**src/rtl/branch_cond_resolver.sv**
```systemverilog
// Condition-code consumer: holds NZCV flags, tracks in-flight flag writers
// and resolves branch conditions with a registered taken/not-taken result.
module branch_cond_resolver #(
  parameter int FLAG_W   = 4,
  parameter int COND_W   = 4,
  parameter int PEND_MAX = 3
) (
  input  logic              clk,
  input  logic              rst,
  input  logic [FLAG_W-1:0] flags_in,
  input  logic              set_cond,
  input  logic              issue_setter,
  input  logic              br_valid,
  input  logic [COND_W-1:0] br_cond,
  output logic              br_ready,
  input  logic              flush,
  output logic              res_valid,
  output logic              res_taken,
  output logic [FLAG_W-1:0] cond_q,
  output logic [1:0]        pend_cnt,
  output logic              pend_ovf
);

  localparam logic [1:0] LP_PMAX = 2'(PEND_MAX);

  typedef enum logic {
    IDLE = 1'b0,
    WAIT = 1'b1
  } state_t;

  state_t            r_state;
  logic [COND_W-1:0] r_cond;
  logic [FLAG_W-1:0] r_flags;
  logic [1:0]        r_pend;
  logic              r_ovf;
  logic              r_res_valid;
  logic              r_res_taken;

  logic [FLAG_W-1:0] w_eff_flags;
  logic [1:0]        w_eff_pend;
  logic              w_accept;
  logic              w_release;

  function automatic logic f_decode(
    input logic [COND_W-1:0] c,
    input logic [FLAG_W-1:0] f
  );
    logic n, z, cy, v;
    logic r;
    n  = f[3];
    z  = f[2];
    cy = f[1];
    v  = f[0];
    unique case (c[3:0])
      4'h0: r = z;
      4'h1: r = !z;
      4'h2: r = cy;
      4'h3: r = !cy;
      4'h4: r = n;
      4'h5: r = !n;
      4'h6: r = v;
      4'h7: r = !v;
      4'h8: r = cy & !z;
      4'h9: r = !cy | z;
      4'hA: r = (n == v);
      4'hB: r = (n != v);
      4'hC: r = !z & (n == v);
      4'hD: r = z | (n != v);
      4'hE: r = 1'b1;
      4'hF: r = 1'b0;
    endcase
    return r;
  endfunction

  // A set_cond this cycle retires one older writer and forwards its flags.
  assign w_eff_flags = set_cond ? flags_in : r_flags;
  assign w_eff_pend  = (set_cond && r_pend != 2'd0) ?
                       r_pend - 2'd1 : r_pend;

  assign br_ready  = (r_state == IDLE) && !flush;
  assign w_accept  = br_valid && br_ready;
  assign w_release = (w_eff_pend == 2'd0);

  always_ff @(posedge clk or posedge rst) begin
    if (rst) begin
      r_state     <= IDLE;
      r_cond      <= '1;
      r_flags     <= '0;
      r_pend      <= 2'd0;
      r_ovf       <= 1'b0;
      r_res_valid <= 1'b0;
      r_res_taken <= 1'b0;
    end else begin
      r_res_valid <= 1'b0;
      if (set_cond) r_flags <= flags_in;

      unique case ({issue_setter, set_cond})
        2'b10: begin
          if (r_pend == LP_PMAX) r_ovf <= 1'b1;
          else r_pend <= r_pend + 2'd1;
        end
        2'b01: begin
          if (r_pend != 2'd0) r_pend <= r_pend - 2'd1;
        end
        default: ;
      endcase

      unique case (r_state)
        IDLE: begin
          if (w_accept) begin
            if (w_release) begin
              r_res_valid <= 1'b1;
              r_res_taken <= f_decode(br_cond, w_eff_flags);
            end else begin
              r_cond  <= br_cond;
              r_state <= WAIT;
            end
          end
        end
        WAIT: begin
          if (flush) begin
            r_state <= IDLE;
          end else if (w_release) begin
            r_res_valid <= 1'b1;
            r_res_taken <= f_decode(r_cond, w_eff_flags);
            r_state     <= IDLE;
          end
        end
        default: r_state <= IDLE;
      endcase
    end
  end

  assign res_valid = r_res_valid;
  assign res_taken = r_res_taken;
  assign cond_q    = r_flags;
  assign pend_cnt  = r_pend;
  assign pend_ovf  = r_ovf;

endmodule

```
**config.mk**
```make
export PLATFORM = ihp-sg13g2
export DESIGN_NAME = branch_cond_resolver
export DESIGN_NICKNAME = d
export VERILOG_FILES = /design/src/rtl/branch_cond_resolver.sv
export SDC_FILE = /design/constraint.sdc
export NUM_CORES = 1
export LEC_CHECK = 0
export BUFFER_PORTS_ARGS = -buffer_cell sg13g2_buf_2
export CAP_MARGIN = 10
export CORE_AREA = 30 30 93 96
export CTS_CLUSTER_SIZE = 4
export DETAILED_ROUTE_END_ITERATION = 8
export DIE_AREA = 0 0 123 126
export SYNTH_ARGS = -nofsm -noshare
export SYNTH_HDL_FRONTEND = slang
export SYNTH_SLANG_ARGS = --single-unit
export TNS_END_PERCENT = 50
```
**constraint.sdc**
```tcl
create_clock -name clk -period 1.1 [get_ports clk]
set_input_delay 0.055 -clock clk [delete_from_list [all_inputs] [get_ports clk]]
set_output_delay 0.055 -clock clk [all_outputs]
set_load 0.005 [all_outputs]
```
==> results.md <==
- Die Wd: 123 um
- Total GRT Usage: 2.94%
- Metal4 wire len: 2 um
- Vias in the first global route: 799
- Worst vdd ir: 0.00383 V
- Clk Latency, worst-skew pair: 170 ps
- Crit-path cells: buf_1 -> mux2_2 -> mux4_1 -> xnor2_1 -> and2_1 -> nor4_2 -> a221oi_1
- Detailed Place HPWL: 2690 um
- Crit-path slowest cell: dfrbpq_2
- Worst min path class: in2reg
- Ports: 24
- Metal3 GRT Util: 5.02%
- H-Tree Depth: 1
- P per Cell Area: 841 nW/um2
- Worst path bufs/invs: 1
- Hold Crit Depth: 2
- First-pass GRT wire length: 5120 um
- WL Metal2: 1670 um
- Placed Area: 1850 um2
- Initial Util: 40.5%
- Largest net degree at the start of global routing: 9
- Clock skew: 3.91 ps
- Synth Register Bits: 14
- Via Count: 709
- Clk sinks: 14
- Max-fanout violation count: 0
- Synth Warn #: 1
- DRT Pass-1 Iters: 3
- Post-CTS Setup Bufs: 0
- Nets: 141
- GR Util Metal2: 6.96%
- CP Launch Point: cond_q[1]
- Maximum net fanout on the critical path: 4
- GR Util Metal4: 0%
- # rows: 17
- Cells after Synth: 92
- Max cap viols: 0
- Yosys cell types: 25
- Core box area: 4010 um2
- Pins Over Slew Limit: 0
- Num CTS Buffers: 3
- Max clock buf depth: 2
- Type of origin of the critical path: register
- Diodes inserted: 0
- Top Family by Delay on Critical Path: multiplexers
- Worst Path Required: 1150 ps
- Number of DRC markers in iteration 0: 30
- Cells after DPL: 122
- Post-Layout Inst Area: 1900 um2
- Hold buffers post-CTS: 0
- Post-layout min period: 1080 ps
- Mapped Area: 1630 um2
- Max Clock Freq: 0.923 GHz
- Initial antenna violation count: 0
- Worst Path Class, Setup: reg2reg
- Most Crowded Layer GR: Metal2
- Reg2Reg Depth: 7
- Worst EP arrival: 1140 ps
- Clock-pin slew on the worst setup and hold paths: 80 ps
- Worst slew pin tran: 183 ps
- Clock tree from TritonCTS: done
- Leak: 0.140 uW
- Tap Count: 0
- Cell Count, Final, Fillers Out: 125
- Layout cell share with drive strength beyond 1: 29.6%
- Die area: 15500 um2
- Detail Route Metal3 WL: 1480 um
- Area growth syn-to-layout: 16.6%
- Status: finished clean
- Post-DRT Antenna Nets: 0
- Sequential share of the synthesized area: 42.2%
- Slew headroom: 92.7%
- DRC viols: 0
- CTS root buf: buf_2
- Total Neg Setup Slack: 0 ps
- Total Wirelength: 3160 um
- HP Start: br_cond[0]
- Cell depth of the worst setup path: 7
- Avg Cell Area, Syn: 17.7 um2
- Port Buffers: 23
- Final hold vios: 0
- Chip height: 126 um
- Placer Congestion: 0.533
- Reg-to-reg startpoint: cond_q[1]
- Crit path capture type: register
- Final period utilization: 98.5%
- RSZ-0062 raised after global routing: yes
- Worst path max stage delay: 210 ps
- GR Overflow Total: 0
- Final number of setup-violating endpoints: 0
- Vias/cell: 5.67
- Routed WL per cell: 25.2 um
- Synthesized Nets: 106
-- what timing repair did --
item                                    4_1_cts  5_1_grt
cloned                                        0        0
pin swaps                                     0        1
endpoints found under the setup margin        1        1
gates resized for setup                       2        3
-- final timing paths --
kind,endpoint,slack [ps]
worst min-delay path,r_cond[0],20
worst max register to register,res_taken,20
worst max-delay path,res_taken,20
max in group asynchronous,cond_q[2],670
worst min register to register,pend_ovf,290
min in group asynchronous,r_cond[0],220
-- flip-flops by register name (all words and copies together), names as in the netlist --
register   count
r_cond         4
res_taken      1
cond_q         4
res_valid      1
pend_ovf       1
r_state        1
pend_cnt       2
-- metal layers --
metal | vias to the layer above | share of wire, %
Metal5 | - | 0
Metal4 | 0 | 0.063
Metal2 | 309 | 53
Metal3 | 2 | 47
Metal1 | 398 | -
-- where the power goes --
part / total, uW / switching (uW) / internal (uW)
Sequential: 983 / 97.6 / 886
Clock: 152 / 96.6 / 55.0
Combinational: 460 / 184 / 277
-- cells by family (layout without fill, tap and decap cells) --
kind of cell | count (synthesis) | in the layout | share of synthesized area (%)
buffers and inverters | 12 | 45 | 6.81
AO/OA/AOI/OAI | 12 | 12 | 7.59
AND/OR/NAND/NOR | 39 | 39 | 22.4
flip-flops | 14 | 14 | 42.2
multiplexers | 10 | 10 | 16.5
XOR/XNOR | 5 | 5 | 4.46
-- metrics by stage --
stage	hold WS (ps)	power (uW)	setup WS, ps	utilization (%)
floorplan	127	1300	103	-
global placement	207	1450	12.7	46.1
detailed placement	213	1460	-27.7	46.1
CTS	16.3	1610	1.26	47.1
global route	10.5	1690	-46.0	47.3
finish	24.7	1600	16.2	47.3
-- final cells by class --
cell class,instances,area [um2]
Clock buffer,3,27.2
Multi-Input combinational cell,66,846
Timing Repair Buffer,33,283
Sequential cell,14,691
Inverter,9,49.0
Fill cell,255,2110
-- cells in the final DEF, fill, tap and decap left out, types with 3 or more instances in the layout --
| cell type | synthesis | layout |
|---|---|---|
| nor2b_1 | 8 | 8 |
| mux4_1 | 4 | 4 |
| o21ai_1 | 4 | 4 |
| xnor2_1 | 5 | 5 |
| buf_2 | 1 | 27 |
| dfrbpq_2 | 0 | 3 |
| buf_1 | 1 | 9 |
| dfrbpq_1 | 14 | 11 |
| mux2_2 | 4 | 4 |
| inv_1 | 9 | 9 |
| nand3_1 | 3 | 3 |
| nand2b_1 | 7 | 7 |
| nor2_1 | 8 | 8 |
| a21oi_1 | 5 | 4 |
-- synth_stat cells --
cell type  count  area share, %
a21oi_1        5            2.8
inv_1          9            3.0
a221oi_1       2            1.8
nor3_1         2            1.1
and2_1         1           0.56
nor4_2         1            1.3
mux2_1         2            2.2
nand3b_1       2            1.6
nand2b_1       7            3.9
nand2_1        2           0.89
mux4_1         4            9.4
or2_1          1           0.56
nor4_1         3            2.0
buf_1          1           0.45
dfrbpq_1      14             42
nor2b_1        8            4.5
buf_2          1           0.56
nand3_1        3            1.7
mux2_2         4            4.9
nor2_1         8            3.6
and3_1         1           0.78
buf_16         1            2.8
o21ai_1        4            2.2
a21o_1         1           0.78
xnor2_1        5            4.5
(Power assumes the default switching activity.)
